## src/rtl/regfile_wb_pkg.sv

```systemverilog
// Shared widths and the writeback request record used by the register-file
// write-port arbiter and its load buffer.
package regfile_wb_pkg;

    localparam int DATA_W = 32;
    localparam int ADDR_W = 5;
    localparam int NREGS  = 2**ADDR_W;

    typedef struct packed {
        logic [ADDR_W-1:0] addr;
        logic [DATA_W-1:0] data;
    } wb_req_t;

endpackage

```

## src/rtl/wb_fifo.sv

```systemverilog
// Synchronous FIFO of writeback requests.
// Also exposes per-entry valid bits and addresses for the pending-register map.
module wb_fifo
    import regfile_wb_pkg::*;
#(
    parameter int DEPTH = 4
) (
    input  logic                          clk,
    input  logic                          rst,
    input  logic                          i_push,
    input  wb_req_t                       i_din,
    input  logic                          i_pop,
    output wb_req_t                       o_head,
    output logic                          o_full,
    output logic                          o_empty,
    output logic [DEPTH-1:0]              o_ent_vld,
    output logic [DEPTH-1:0][ADDR_W-1:0]  o_ent_addr
);

    localparam int PTR_W = $clog2(DEPTH);

    logic [PTR_W-1:0] r_wptr;
    logic [PTR_W-1:0] r_rptr;
    logic [PTR_W:0]   r_count;
    logic [DEPTH-1:0] r_vld;
    wb_req_t          r_mem [DEPTH];

    logic w_push;
    logic w_pop;

    assign o_full  = (r_count == (PTR_W+1)'(DEPTH));
    assign o_empty = (r_count == '0);
    assign w_push  = i_push && !o_full;
    assign w_pop   = i_pop && !o_empty;
    assign o_head  = r_mem[r_rptr];
    assign o_ent_vld = r_vld;

    always_comb begin
        o_ent_addr = '0;
        for (int i = 0; i < DEPTH; i++) begin
            o_ent_addr[i] = r_mem[i].addr;
        end
    end

    // Push and pop can never target the same slot: pointers coincide only
    // when the FIFO is empty (no pop) or full (no push).
    always_ff @(posedge clk) begin
        if (rst) begin
            r_wptr  <= '0;
            r_rptr  <= '0;
            r_count <= '0;
            r_vld   <= '0;
        end else begin
            if (w_push) begin
                r_vld[r_wptr] <= 1'b1;
                r_wptr        <= r_wptr + 1'b1;
            end
            if (w_pop) begin
                r_vld[r_rptr] <= 1'b0;
                r_rptr        <= r_rptr + 1'b1;
            end
            case ({w_push, w_pop})
                2'b10:   r_count <= r_count + 1'b1;
                2'b01:   r_count <= r_count - 1'b1;
                default: r_count <= r_count;
            endcase
        end
    end

    always_ff @(posedge clk) begin
        if (w_push) begin
            r_mem[r_wptr] <= i_din;
        end
    end

endmodule

```

## src/rtl/regfile_wb_arbiter.sv

```systemverilog
// Merges single-cycle ALU results (priority) and buffered load results onto
// the single register-file write port; exports a pending-register bitmap.
module regfile_wb_arbiter #(
    parameter int DATA_W     = regfile_wb_pkg::DATA_W,
    parameter int ADDR_W     = regfile_wb_pkg::ADDR_W,
    parameter int FIFO_DEPTH = 4,
    parameter int ZERO_DROP  = 1
) (
    input  logic                 clk,
    input  logic                 rst,
    input  logic                 alu_valid,
    output logic                 alu_ready,
    input  logic [ADDR_W-1:0]    alu_addr,
    input  logic [DATA_W-1:0]    alu_data,
    input  logic                 ld_valid,
    output logic                 ld_ready,
    input  logic [ADDR_W-1:0]    ld_addr,
    input  logic [DATA_W-1:0]    ld_data,
    output logic                 we,
    output logic [ADDR_W-1:0]    writeaddr,
    output logic [DATA_W-1:0]    writedata,
    output logic [2**ADDR_W-1:0] pending,
    output logic                 busy
);

    import regfile_wb_pkg::*;

    localparam int NR = 2**ADDR_W;

    logic                                  w_full;
    logic                                  w_empty;
    logic                                  w_alu_wr;
    logic                                  w_ld_push;
    logic                                  w_pop;
    wb_req_t                               w_din;
    wb_req_t                               w_head;
    logic [FIFO_DEPTH-1:0]                 w_ent_vld;
    logic [FIFO_DEPTH-1:0][ADDR_W-1:0]     w_ent_addr;

    logic              r_we;
    logic [ADDR_W-1:0] r_writeaddr;
    logic [DATA_W-1:0] r_writedata;

    // An ALU write must wait while an older buffered load targets the same
    // register, otherwise the load would later overwrite the younger value.
    assign alu_ready = !rst && !pending[alu_addr];
    assign ld_ready  = !rst && !w_full;

    // Handshakes to r0 still complete; they just leave no trace when dropping.
    assign w_alu_wr  = alu_valid && alu_ready && !((ZERO_DROP != 0) && (alu_addr == '0));
    assign w_ld_push = ld_valid && ld_ready && !((ZERO_DROP != 0) && (ld_addr == '0));
    assign w_pop     = !w_alu_wr && !w_empty;
    assign w_din     = '{addr: ld_addr, data: ld_data};

    wb_fifo #(
        .DEPTH (FIFO_DEPTH)
    ) u_fifo (
        .clk        (clk),
        .rst        (rst),
        .i_push     (w_ld_push),
        .i_din      (w_din),
        .i_pop      (w_pop),
        .o_head     (w_head),
        .o_full     (w_full),
        .o_empty    (w_empty),
        .o_ent_vld  (w_ent_vld),
        .o_ent_addr (w_ent_addr)
    );

    always_comb begin
        pending = '0;
        for (int i = 0; i < FIFO_DEPTH; i++) begin
            if (w_ent_vld[i]) begin
                pending[w_ent_addr[i]] = 1'b1;
            end
        end
    end

    always_ff @(posedge clk) begin
        if (rst) begin
            r_we        <= 1'b0;
            r_writeaddr <= '0;
            r_writedata <= '0;
        end else if (w_alu_wr) begin
            r_we        <= 1'b1;
            r_writeaddr <= alu_addr;
            r_writedata <= alu_data;
        end else if (w_pop) begin
            r_we        <= 1'b1;
            r_writeaddr <= w_head.addr;
            r_writedata <= w_head.data;
        end else begin
            r_we        <= 1'b0;
        end
    end

    assign we        = r_we;
    assign writeaddr = r_writeaddr;
    assign writedata = r_writedata;
    assign busy      = !w_empty || r_we;

endmodule
```

## config.mk

```make
export PLATFORM = asap7
export DESIGN_NAME = regfile_wb_arbiter
export DESIGN_NICKNAME = d
export VERILOG_FILES = /design/src/rtl/regfile_wb_pkg.sv /design/src/rtl/wb_fifo.sv /design/src/rtl/regfile_wb_arbiter.sv
export SDC_FILE = /design/constraint.sdc
export NUM_CORES = 1
export LEC_CHECK = 0
export BUFFER_PORTS_ARGS = -buffer_cell BUFx2_ASAP7_75t_R
export CAP_MARGIN = 20
export CORE_AREA = 1.5 1.5 18.2 18.4
export CORNER = WC
export DETAILED_ROUTE_END_ITERATION = 6
export DIE_AREA = 0 0 19.7 19.9
export PLACE_DENSITY = 0.88
export SETUP_SLACK_MARGIN = 20.0
export SYNTH_ARGS = -nofsm -noshare
export SYNTH_HDL_FRONTEND = slang
export SYNTH_SLANG_ARGS = --single-unit
export TNS_END_PERCENT = 1
```

## constraint.sdc

```tcl
# times in ps, capacitances in fF
create_clock -name clk -period 910 [get_ports clk]
set_input_delay 0 -clock clk [delete_from_list [all_inputs] [get_ports clk]]
set_output_delay 0 -clock clk [all_outputs]
set_load 0.5 [all_outputs]
```

# Word-level counts from Yosys, hierarchy flattened
# Memory sizes are Yosys's and may differ from the RTL's. A register that Yosys moved wholly into a read port is not among the register bits.
# Index checks and enable logic that the tools add are counted.
dict set report totals {
  n_memories 1
  wordCells 94
  ff_bits 49
  ram_bits 148
}
dict set report classes {
  n_mux 32
  eq_ne 3
  n_reduce_logical 28
  order_cmp 13
  bitwise_logic 6
  n_addsub 4
}
# memory words word_bits rd rd_clocked_by_memory_dff wr line
set mem_list {}
lappend mem_list {u_fifo.r_mem 4 37 5 1 1 wb_fifo.sv:26} ;# wb_req_t r_mem [DEPTH];
# operator n
set op_table {}
lappend op_table {{2-to-1 mux 32 bit} 6}
lappend op_table {{bitwise OR 32 bit} 3}
lappend op_table {{< comparator 5 x 6 -> 1 bit, second input constant} 5}
lappend op_table {{demux 1 bit (select 5 bit)} 4}
lappend op_table {{>= comparator 5 x 1 -> 1 bit, second input constant} 4}
lappend op_table {{logical AND 1 bit} 15}
lappend op_table {{2-to-1 mux 4 bit} 3}
lappend op_table {{2-to-1 mux 1 bit} 11}
lappend op_table {{zero test 5 bit} 2}
lappend op_table {{2-to-1 mux 5 bit} 2}
lappend op_table {{zero test 1 bit} 7}
lappend op_table {{< comparator 2 x 3 -> 1 bit, second input constant} 2}
lappend op_table {{case mux 3 bit (2 select lines)} 1}
lappend op_table {{binary-select mux 1 bit (select 5 bit)} 1}
lappend op_table {{adder 2 x 1 -> 2 bit, second input constant} 2}
lappend op_table {{AND 4 bit} 1}
lappend op_table {{demux 1 bit (select 2 bit)} 2}
lappend op_table {{>= comparator 2 x 1 -> 1 bit, second input constant} 2}
lappend op_table {{2-to-1 mux 2 bit} 2}
lappend op_table {{NOT 4 bit} 1}
lappend op_table {{bitwise OR 4 bit} 1}
lappend op_table {{nonzero test 2 bit} 2}
lappend op_table {{adder 3 x 1 -> 3 bit, second input constant} 1}
lappend op_table {{== test 3 bit, second input constant} 1}
lappend op_table {{other kinds (5)} 5}

# Logic depth before layout (Yosys ltp)
# Gate-level depths: netlist of the first run.
dict set report logic_depth {
  depth_word 22
  mapped_depth 13
}

# Modules after synthesis
# A second synthesis of the first run with hierarchy kept.
dict set report unflattened {
  cells_unflattened 1467
  area_unflattened_um2 170.396
}
# mod seq_area_each_um2 cells_per_inst n_inst area_each_um2
set modules_own_cells {}
lappend modules_own_cells {wb_fifo 46.948 869 1 107.294}
lappend modules_own_cells {regfile_wb_arbiter 11.081 598 1 63.102}

# Least setup slack after synthesis of the first run
# No wires, ideal clock.
dict set report synth_path {
  kind {flip-flop to flip-flop}
  from {reg u_fifo.r_vld[3] (netlist: u_fifo.o_ent_vld[3])}
  to {reg u_fifo.r_count[2]}
  path_buffers 2
  setup_slack_ps 235.8
  setup_time_ps 7.9
  t_required_ps 902.1
  t_arrival_ps 666.2
  stages_incl_launch_ff 13
  path_cell_list {DFFHQNx1 > INVx2 > AND2x2 > AO32x1 > AO221x1 > BUFx6f > AO32x1 > OA221x2 > OR4x2 > OR5x1 > XNOR2x1 > OA211x2 > BUFx6f}
}
dict set report synth_between {
  elab_chain_len 12
}
# element line
set synth_lines {}
lappend synth_lines {{start, declared} wb_fifo.sv:25} ;# logic [DEPTH-1:0] r_vld;
lappend synth_lines {{start signal, assigned} wb_fifo.sv:52} ;# r_vld <= '0;
lappend synth_lines {{start signal, assigned by index} wb_fifo.sv:55} ;# r_vld[r_wptr] <= 1'b1;
lappend synth_lines {{start signal, assigned by index} wb_fifo.sv:59} ;# r_vld[r_rptr] <= 1'b0;
lappend synth_lines {{2-to-1 mux 32 bit *} regfile_wb_arbiter.sv:73} ;# if (w_ent_vld[i]) begin
lappend synth_lines {{net pending[15]} regfile_wb_arbiter.sv:22} ;# output logic [2**ADDR_W-1:0] pending,
lappend synth_lines {{binary-select mux 1 bit (select 5 bit) *} regfile_wb_arbiter.sv:46} ;# assign alu_ready = !rst && !pending[alu_addr];
lappend synth_lines {{2-to-1 mux 1 bit (not written as such) *} regfile_wb_arbiter.sv:46}
lappend synth_lines {{zero test 1 bit *} regfile_wb_arbiter.sv:46}
lappend synth_lines {{logical AND 1 bit *} regfile_wb_arbiter.sv:46}
lappend synth_lines {{logical AND 1 bit * (2 in a row)} regfile_wb_arbiter.sv:50} ;# assign w_alu_wr = alu_valid && alu_ready && !((ZERO_DROP != 0) && (alu_addr == '0));
lappend synth_lines {{zero test 1 bit *} regfile_wb_arbiter.sv:52} ;# assign w_pop = !w_alu_wr && !w_empty;
lappend synth_lines {{logical AND 1 bit *} regfile_wb_arbiter.sv:52}
lappend synth_lines {{logical AND 1 bit *} wb_fifo.sv:34} ;# assign w_pop = i_pop && !o_empty;
lappend synth_lines {{== test 2 x 1 -> 1 bit or == test 2 bit (tied branches)} wb_fifo.sv:62} ;# case ({w_push, w_pop})
lappend synth_lines {{case mux 3 bit (2 select lines) or nonzero test 2 bit (tied branches)} --}
lappend synth_lines {{end signal, assigned} wb_fifo.sv:63} ;# 2'b10: r_count <= r_count + 1'b1;
lappend synth_lines {{end signal, assigned} wb_fifo.sv:64} ;# 2'b01: r_count <= r_count - 1'b1;
lappend synth_lines {{end signal, assigned} wb_fifo.sv:65} ;# default: r_count <= r_count;
lappend synth_lines {{end, declared} wb_fifo.sv:24} ;# logic [PTR_W:0] r_count;
# Mark *: on every way through the listed nets, which the timed path passes. The rest lies on a longest branch. The select of a mux whose other input is x is not followed.
# A chain may end at the register's enable or synchronous reset.

==> out/qor.log, run 1 <==
qor: power.pwr_density_cell 4324 nW/um2
qor: yosys.synthDistinctLibCells 40
qor: yosys.postSynthRegisterBits 199
qor: sta.report.final.slew_viol_count 0
qor: critical_path.worst_setup_path_start_kind flop
qor: clock_network.htree_num_levels 4
qor: critical_path.reg2regPathDepth 10
qor: job.max_cap_violations 0
qor: power.power.ir.vdd_worst 2346 uV
qor: yosys.synth.yosys.seq_area_share 0.3598
qor: critical_path.cpMaxStageDelayCell DFFHQNx1
qor: drt.routed_wire_length_per_instance 2.304 um
qor: sta.grt_setup_unrepaired false
qor: critical_path.critical_path_required 1030 ps
qor: critical_path.worst_path_largest_cell_delay 165 ps
qor: final_layout.fraction_of_final_layout_cells_with_drive_strength_greater_than_1 0.4553
qor: floorplan.floorplan.rows 62
qor: critical_path.type_of_destination_of_the_critical_path flop
qor: clock_network.cts_root_buf BUFx4
qor: sta.fmax 1193 MHz
qor: final_layout.area.growth.synth_to_final 22.49%
qor: final_layout.most-common-layout-cells BUFx2, DFFHQNx1, NOR2x1
qor: global_route.grt_max_degree 68
qor: power.p_leak 2475 nW
qor: critical_path.critPathTopFamily compound AO/OA/AOI/OAI gates
qor: critical_path.timing.critical_path.arrival 959 ps
qor: drt.m3RoutedLength 2.118 mm
qor: clock_network.numCtsBuffers 17
qor: global_route.track_usage 0.1294
qor: hold_path.kind_of_path_behind_the_tightest_hold_check primary input to flop
qor: yosys.instance_count_of_the_mapped_netlist 1346
qor: critical_path.critPathKind flop to flop
qor: sta.finalCritPeriodShare 0.9212
qor: sta.clock_period_minus_worst_slack 838.3 ps
qor: sta.fin_setup_tns 0 ps
qor: drt.detailroute.wirelength.m4 632 um
qor: yosys.postSynth.asyncResetShare 0
qor: place.numPortBuffers 150
qor: clock_network.clock_latency 130 ps
qor: drt.post_drt_via_cell_ratio 7.696
qor: final_layout.number_of_inserted_diodes 0
qor: critical_path.critical_path_buffers_and_inverters 1
qor: floorplan.floorplan.die_area 392.0 um2
qor: sta.final_hold_viol_count 0
qor: sta.max_slew.worst_pin.slew 285.0 ps
qor: floorplan.start_util 0.5774
qor: sta.finalSetupViolCount 0
qor: floorplan.coreArea 279.3 um2
qor: clock_network.tritoncts_clock_tree done
qor: place.placement_setup_slack 110.4 ps
qor: sta.final_critical_path_setup_slack 71.71 ps
qor: clock_network.ctsResizeCount 0
qor: outcome.status finished clean
qor: global_route.grt_pass1_wl 6.639 mm
qor: sta.clock-skew-final 10.62 ps
qor: yosys.avgSynthCellArea 0.1198 um2
qor: yosys.ys.flop_type DFFHQNx1
qor: floorplan.ios 151
qor: drt.drt-m2-wl 1.373 mm
qor: place.dpl.hpwl 2.546 mm
qor: yosys.yosys_warnings 1
qor: drt.detailed_route_via_count 14290
qor: drt.drt_drc_violations_left 0
qor: yosys.syn-cell-area 161.3 um2
qor: critical_path.ff_to_ff_end writedata[30]$_SDFFE_PP0P_
qor: global_route.grt_pass1_vias 13210
qor: place.gp_congestion 0.6770
qor: clock_network.cts.clk_slew.worst_paths 27 ps
qor: hold_path.worstHoldPathCells 5
qor: hold_path.worst_hold_startpoint ld_addr[2]
qor: drt.postRouteWirelength 4.278 mm
qor: global_route.grt-ovfl-total 0
qor: drt.number_of_design_rule_violations_left_by_the_first_detailed_router_iteration 354
qor: clock_network.numClockSinks 199
qor: critical_path.crit_chain INVx1 -> AND2x2 -> AO32x1 -> AO221x1 -> AO221x1 -> OA211x2 -> OR4x2 -> OR2x2 -> OA211x2 -> OA21x2
qor: critical_path.timing.rr.start u_fifo.r_mem[1][34]$_DFFE_PP_
qor: yosys.synthesis.nets 1424
qor: sta.timing.slew.headroom 0.1093
qor: floorplan.dieWidth 19.70 um
qor: final_layout.mostFrequentLayoutCell BUFx2
qor: hold_path.holdPathEnd u_fifo.r_mem[1][34]$_DFFE_PP_
qor: critical_path.worst-path-max-fanout 37
qor: final_layout.finish.net_count 1798
qor: drt.antenna_left 0
qor: clock_network.ctsLongestPathBuffers 2
qor: drt.first_pass_iters 4
qor: critical_path.rrSetupSlack 72 ps
qor: floorplan.die_height 19.90 um
[stage by stage]
| stage | util | total power [mW] | hold WS, ps | cell area [um2] | cells |
|---|---|---|---|---|---|
| after global placement | 0.6027 | 0.6367 | 44.64 | 168.4 | 1526 |
| after floorplan | - | 0.5975 | 12.72 | 161.3 | 1346 |
| after CTS | 0.7070 | 0.8424 | 0.2050 | 197.5 | 1856 |
| after detailed placement | 0.6027 | 0.6414 | 45.39 | 168.4 | 1526 |
| after global routing | 0.7072 | 0.8760 | 5.164 | 197.5 | 1857 |
| final | 0.7072 | 0.8542 | 7.132 | 197.5 | 1857 |
[state kept, by name, indices dropped and copies added, names as in the netlist, named ones only]
| name | flops |
|---|---|
| writeaddr | 5 |
| u_fifo.r_mem | 148 |
| u_fifo.r_count | 3 |
| we | 1 |
| u_fifo.o_ent_vld | 4 |
| writedata | 32 |
| u_fifo.r_rptr | 2 |
| u_fifo.r_wptr | 2 |
[power breakdown]
group          switching, mW  total [mW]  leakage, nW  internal, mW
registers             0.0548       0.356          610         0.301
logic                  0.136       0.317         1740         0.179
clock network         0.0835       0.181          128        0.0979
[logic make-up (layout without fill, tap and decap cells)]
family	count (synthesis)	after routing	synth area share
flops	199	199	0.3598
simple gates	517	517	0.2980
xor+xnor	4	4	0.004068
compound gates	364	364	0.2392
buf+inv	262	649	0.09891
[worst reg2reg max path, stage by stage, from the launching register on]
cell and delay (ps):
DFFHQNx1 165, INVx1 60, AND2x2 54, AO32x1 48, AO221x1 51, AO221x1 50, OA211x2 50, OR4x2 86
OR2x2 95, OA211x2 131, OA21x2 41
[synthesized netlist by cell type, types with 3 or more instances]
library cell | n | area share
AND4x2 | 4 | 0.0029
OA21x2 | 44 | 0.028
INVx3 | 3 | 0.0014
AO21x1 | 153 | 0.083
OR5x1 | 19 | 0.014
INVx1 | 140 | 0.038
AND2x2 | 73 | 0.040
OR3x1 | 60 | 0.033
BUFx3 | 19 | 0.010
AND3x1 | 12 | 0.0065
NAND2x1 | 95 | 0.052
XNOR2x2 | 3 | 0.0030
NAND3x1 | 12 | 0.012
DFFHQNx1 | 199 | 0.36
AO32x1 | 22 | 0.016
OR2x2 | 19 | 0.010
AND5x1 | 14 | 0.010
OR4x1 | 35 | 0.022
BUFx2 | 89 | 0.040
OA33x2 | 7 | 0.0063
AOI221x1 | 3 | 0.0038
NOR2x1 | 156 | 0.085
BUFx6f | 5 | 0.0045
AND4x1 | 15 | 0.0095
OA211x2 | 117 | 0.085
AO221x1 | 8 | 0.0072
[per-layer routing]
metal  track usage  part of all wire  vias to the layer above
M5         0.03091             0.036                        2
M6               0                 0                        0
M1               -                 -                     5402
M4         0.03995              0.15                      177
M2          0.2777              0.32                     7380
M7               0                 0                        -
M3          0.2774              0.50                     1331
[final cells by class]
type | count | area (um2)
inverters | 146 | 6.605
repair buffers | 471 | 34.57
fillers | 1254 | 81.78
multi-input cells | 885 | 87.29
clock inverters | 11 | 2.508
clock buffers | 21 | 4.884
flip-flops and latches | 199 | 58.07
well taps | 124 | 3.616
[worst max-delay path by stage]
stage	from	end	slack [ps]	cells after the start
floorplan	u_fifo.o_ent_vld[3]$_SDFF_PP0_	u_fifo.r_count[2]$_SDFFE_PP0P_	236	12
global placement	u_fifo.r_mem[1][34]$_DFFE_PP_	writedata[19]$_SDFFE_PP0P_	125	10
detailed placement	u_fifo.r_mem[1][34]$_DFFE_PP_	writeaddr[2]$_SDFFE_PP0P_	110	10
CTS	u_fifo.r_mem[1][34]$_DFFE_PP_	writedata[13]$_SDFFE_PP0P_	100	12
global route	u_fifo.r_mem[1][34]$_DFFE_PP_	writedata[27]$_SDFFE_PP0P_	63	10
finish	u_fifo.r_mem[1][34]$_DFFE_PP_	writedata[30]$_SDFFE_PP0P_	72	10
[repair_timing]
action / in CTS / in global routing
setup buffers: 0 / 0
hold endpoints to repair: 191 / 1
hold buffers: 298 / 1
(Power assumes the default switching activity.)
==> inputs of run 2 (changes only) <==
Settings changed: CORE_AREA 1.5 1.5 18.2 18.4 to 1 1 17.7 17.9, DIE_AREA 0 0 19.7 19.9 to 0 0 18.7 18.9.
Clock period 910 ps to 835 ps, I/O delays scaled along.
==> out/qor.log, run 2 (synthesis results as in run 1) <==
qor: sta.max_slew.worst_pin.slew 274.9 ps [-10.17 ps]
qor: final_layout.largest_reg_flops 148 [unchanged]
qor: global_route.grt_pass1_wl 6.437 mm [-3.0%]
qor: sta.report.final.slew_viol_count 0 [unchanged]
qor: sta.finalSetupViolCount 0 [unchanged]
qor: place.dpl.hpwl 2.480 mm [-2.6%]
qor: critical_path.timing.critical_path.from u_fifo.r_mem[3][34]$_DFFE_PP_
qor: final_layout.registers.top_by_ff_count u_fifo.r_mem
qor: floorplan.floorplan.die_area 353.4 um2 [-9.8%]
qor: global_route.track_usage 0.1394 [+0.009967]
qor: sta.fmax 1240 MHz [+4.0%]
qor: drt.drt_drc_violations_left 0 [unchanged]
qor: hold_path.kind_of_path_behind_the_tightest_hold_check primary input to flop
qor: place.numPortBuffers 150 [unchanged]
qor: drt.routed_wire_length_per_instance 2.235 um [-3.0%]
qor: power.p_leak 2463 nW [-0.50%]
qor: clock_network.cts_root_buf BUFx4
qor: critical_path.critical_path_buffers_and_inverters 1 [unchanged]
qor: final_layout.num-fill-cells 1262 [+0.64%]
qor: critical_path.critPathTopFamily simple AND/OR/NAND/NOR gates
qor: final_layout.area.growth.synth_to_final 21.74%
qor: drt.first_pass_iters 4 [unchanged]
qor: power.pwr_density_cell 4687 nW/um2 [+8.4%]
qor: job.max_cap_violations 0 [unchanged]
qor: clock_network.htree_num_levels 4 [unchanged]
qor: critical_path.timing.critical_path.arrival 923 ps [-35 ps]
qor: floorplan.die_height 18.90 um [-5.0%]
qor: sta.clock_period_minus_worst_slack 806.3 ps [-32.02 ps]
qor: critical_path.cpMaxStageDelayCell DFFHQNx1
qor: drt.detailroute.wirelength.m4 584 um [-7.6%]
qor: final_layout.number_of_inserted_diodes 0 [unchanged]
qor: hold_path.worst_hold_startpoint ld_addr[3]
qor: final_layout.mostFrequentLayoutCell BUFx2
qor: sta.fin_setup_tns 0 ps [unchanged]
qor: clock_network.numClockSinks 199 [unchanged]
qor: sta.grt_setup_unrepaired false
qor: critical_path.critical-path-top-cell-by-count OA211x2
qor: clock_network.ctsLongestPathBuffers 2 [unchanged]
qor: floorplan.coreArea 278.4 um2 [-0.32%]
qor: sta.clock-skew-final 12.60 ps [+1.982 ps]
qor: drt.number_of_design_rule_violations_left_by_the_first_detailed_router_iteration 422 [+19%]
qor: outcome.status finished clean
qor: power.power.ir.vdd_worst 1987 uV [-15%]
qor: drt.antenna_left 0 [unchanged]
qor: sta.finalCritPeriodShare 0.9656 [+0.04439]
qor: critical_path.critPathKind flop to flop
qor: final_layout.layoutNonFillerInstCount 1855 [-0.11%]
qor: floorplan.ios 151 [unchanged]
qor: clock_network.clock_latency 130 ps [about the same]
qor: place.dp_cells 1530 [+0.26%]
qor: critical_path.timing.rr.start u_fifo.r_mem[3][34]$_DFFE_PP_
qor: global_route.grt_pass1_vias 13150 [-0.51%]
qor: global_route.grt-ovfl-total 0 [unchanged]
qor: final_layout.most-common-layout-cells BUFx2, DFFHQNx1, NOR2x1
qor: clock_network.cts_setup_buffers 0 [unchanged]
qor: final_layout.finalCoreUtilization 0.7052 [-0.002050]
qor: critical_path.worst_path_largest_cell_delay 147 ps [-18 ps]
qor: global_route.grt_max_degree 75 [+10%]
qor: sta.final_hold_viol_count 0 [unchanged]
qor: drt.drt-m2-wl 1.309 mm [-4.7%]
qor: critical_path.worst-path-max-fanout 37 [unchanged]
qor: clock_network.numCtsBuffers 17 [unchanged]
qor: floorplan.start_util 0.5792 [+0.001875]
qor: final_layout.layout.area.seq 58.07 um2 [unchanged]
qor: critical_path.critical_path_required 952 ps [-78 ps]
qor: final_layout.multi_input_area 87.29 um2 [unchanged]
qor: final_layout.fraction_of_final_layout_cells_with_drive_strength_greater_than_1 0.4547 [-0.0006294]
qor: final_layout.finish.net_count 1796 [-0.11%]
qor: drt.m3RoutedLength 2.102 mm [-0.76%]
qor: critical_path.crit_chain INVx1 -> AND2x2 -> AO32x1 -> OR3x1 -> AO221x1 -> OA211x2 -> OR4x2 -> OR2x2 -> OA211x2 -> OA21x2
qor: place.gp_congestion 0.6553 [-3.2%]
qor: critical_path.worst_setup_path_start_kind flop
qor: floorplan.dieWidth 18.70 um [-5.1%]
qor: floorplan.floorplan.rows 62 [unchanged]
qor: drt.post_drt_via_cell_ratio 7.651 [-0.59%]
qor: drt.postRouteWirelength 4.146 mm [-3.1%]
qor: critical_path.type_of_destination_of_the_critical_path flop
qor: power.design_power_total 0.9202 mW [+7.7%]
qor: clock_network.tritoncts_clock_tree done
qor: sta.timing.slew.headroom 0.1410 [+0.03177]
qor: clock_network.ctsResizeCount 0 [unchanged]
qor: clock_network.cts.clk_slew.worst_paths 27 ps [about the same]
qor: drt.detailed_route_via_count 14190 [-0.70%]
run 2: changes by cell type in the layout (fill, tap and decap cells not counted), moves of 2 or more:
cell / change
INVx6: -2
BUFx5: -3
INVx5: +2
CKINVDCx6p67: -2
CKINVDCx8: -3
BUFx10: +3
run 2: worst register-to-register path: stages, from the launching register on:
cell and delay [ps]:
DFFHQNx1 147, INVx1 59, AND2x2 52, AO32x1 53, OR3x1 46, AO221x1 47
OA211x2 49, OR4x2 90, OR2x2 107, OA211x2 106, OA21x2 41
run 2: path summary, 6_finish.rpt:
check	slack, ps	depth (start not counted)	to
setup / recovery	29	10	writedata[25]$_SDFFE_PP0P_
hold / removal	6	5	u_fifo.r_mem[1][35]$_DFFE_PP_
setup reg to reg	29	10	writedata[25]$_SDFFE_PP0P_
hold reg to reg	86	1	u_fifo.o_ent_vld[0]$_SDFF_PP0_
run 2: stage by stage:
| stage | area (um2) | hold slack, ps | setup WS [ps] |
|---|---|---|---|
| finish | 196.3 | 5.823 | 28.73 |
| global route | 196.3 | 0.07890 | 24.22 |
| CTS | 196.3 | 1.167 | 52.76 |
| detailed placement | 168.6 | 45.11 | 57.92 |
| global placement | 168.6 | 44.72 | 77.56 |
| floorplan | 161.3 | 12.72 | 160.9 |
run 2: layout make-up:
type                    count  area share
inverters                 146     0.03364
clock buffers              24     0.02636
well taps                 124     0.01842
clock inverters             8    0.006164
repair buffers            469      0.1750
multi-input cells         885      0.4446
flip-flops and latches    199      0.2958
run 2: routing by layer:
| metal | vias up | share of wire | GRT usage |
|---|---|---|---|
| M1 | 5398 | - | - |
| M2 | 7309 | 0.32 | 0.3010 |
| M3 | 1295 | 0.51 | 0.2989 |
| M4 | 190 | 0.14 | 0.03978 |
| M5 | 0 | 0.036 | 0.03672 |
| M6 | 0 | 0 | 0 |
| M7 | - | 0 | 0 |
run 2: report_power, final:
group	leakage, nW	internal, mW	total (mW)	switching (mW)
Sequential	610	0.328	0.382	0.0538
Clock	122	0.107	0.190	0.0828
Combinational	1730	0.195	0.348	0.151
Total	2460	0.630	0.920	0.288
run 2: repair_timing:
item,CTS,global route
setup endpoints to repair,0,0
hold buffers,292,1
hold endpoints to repair,190,2
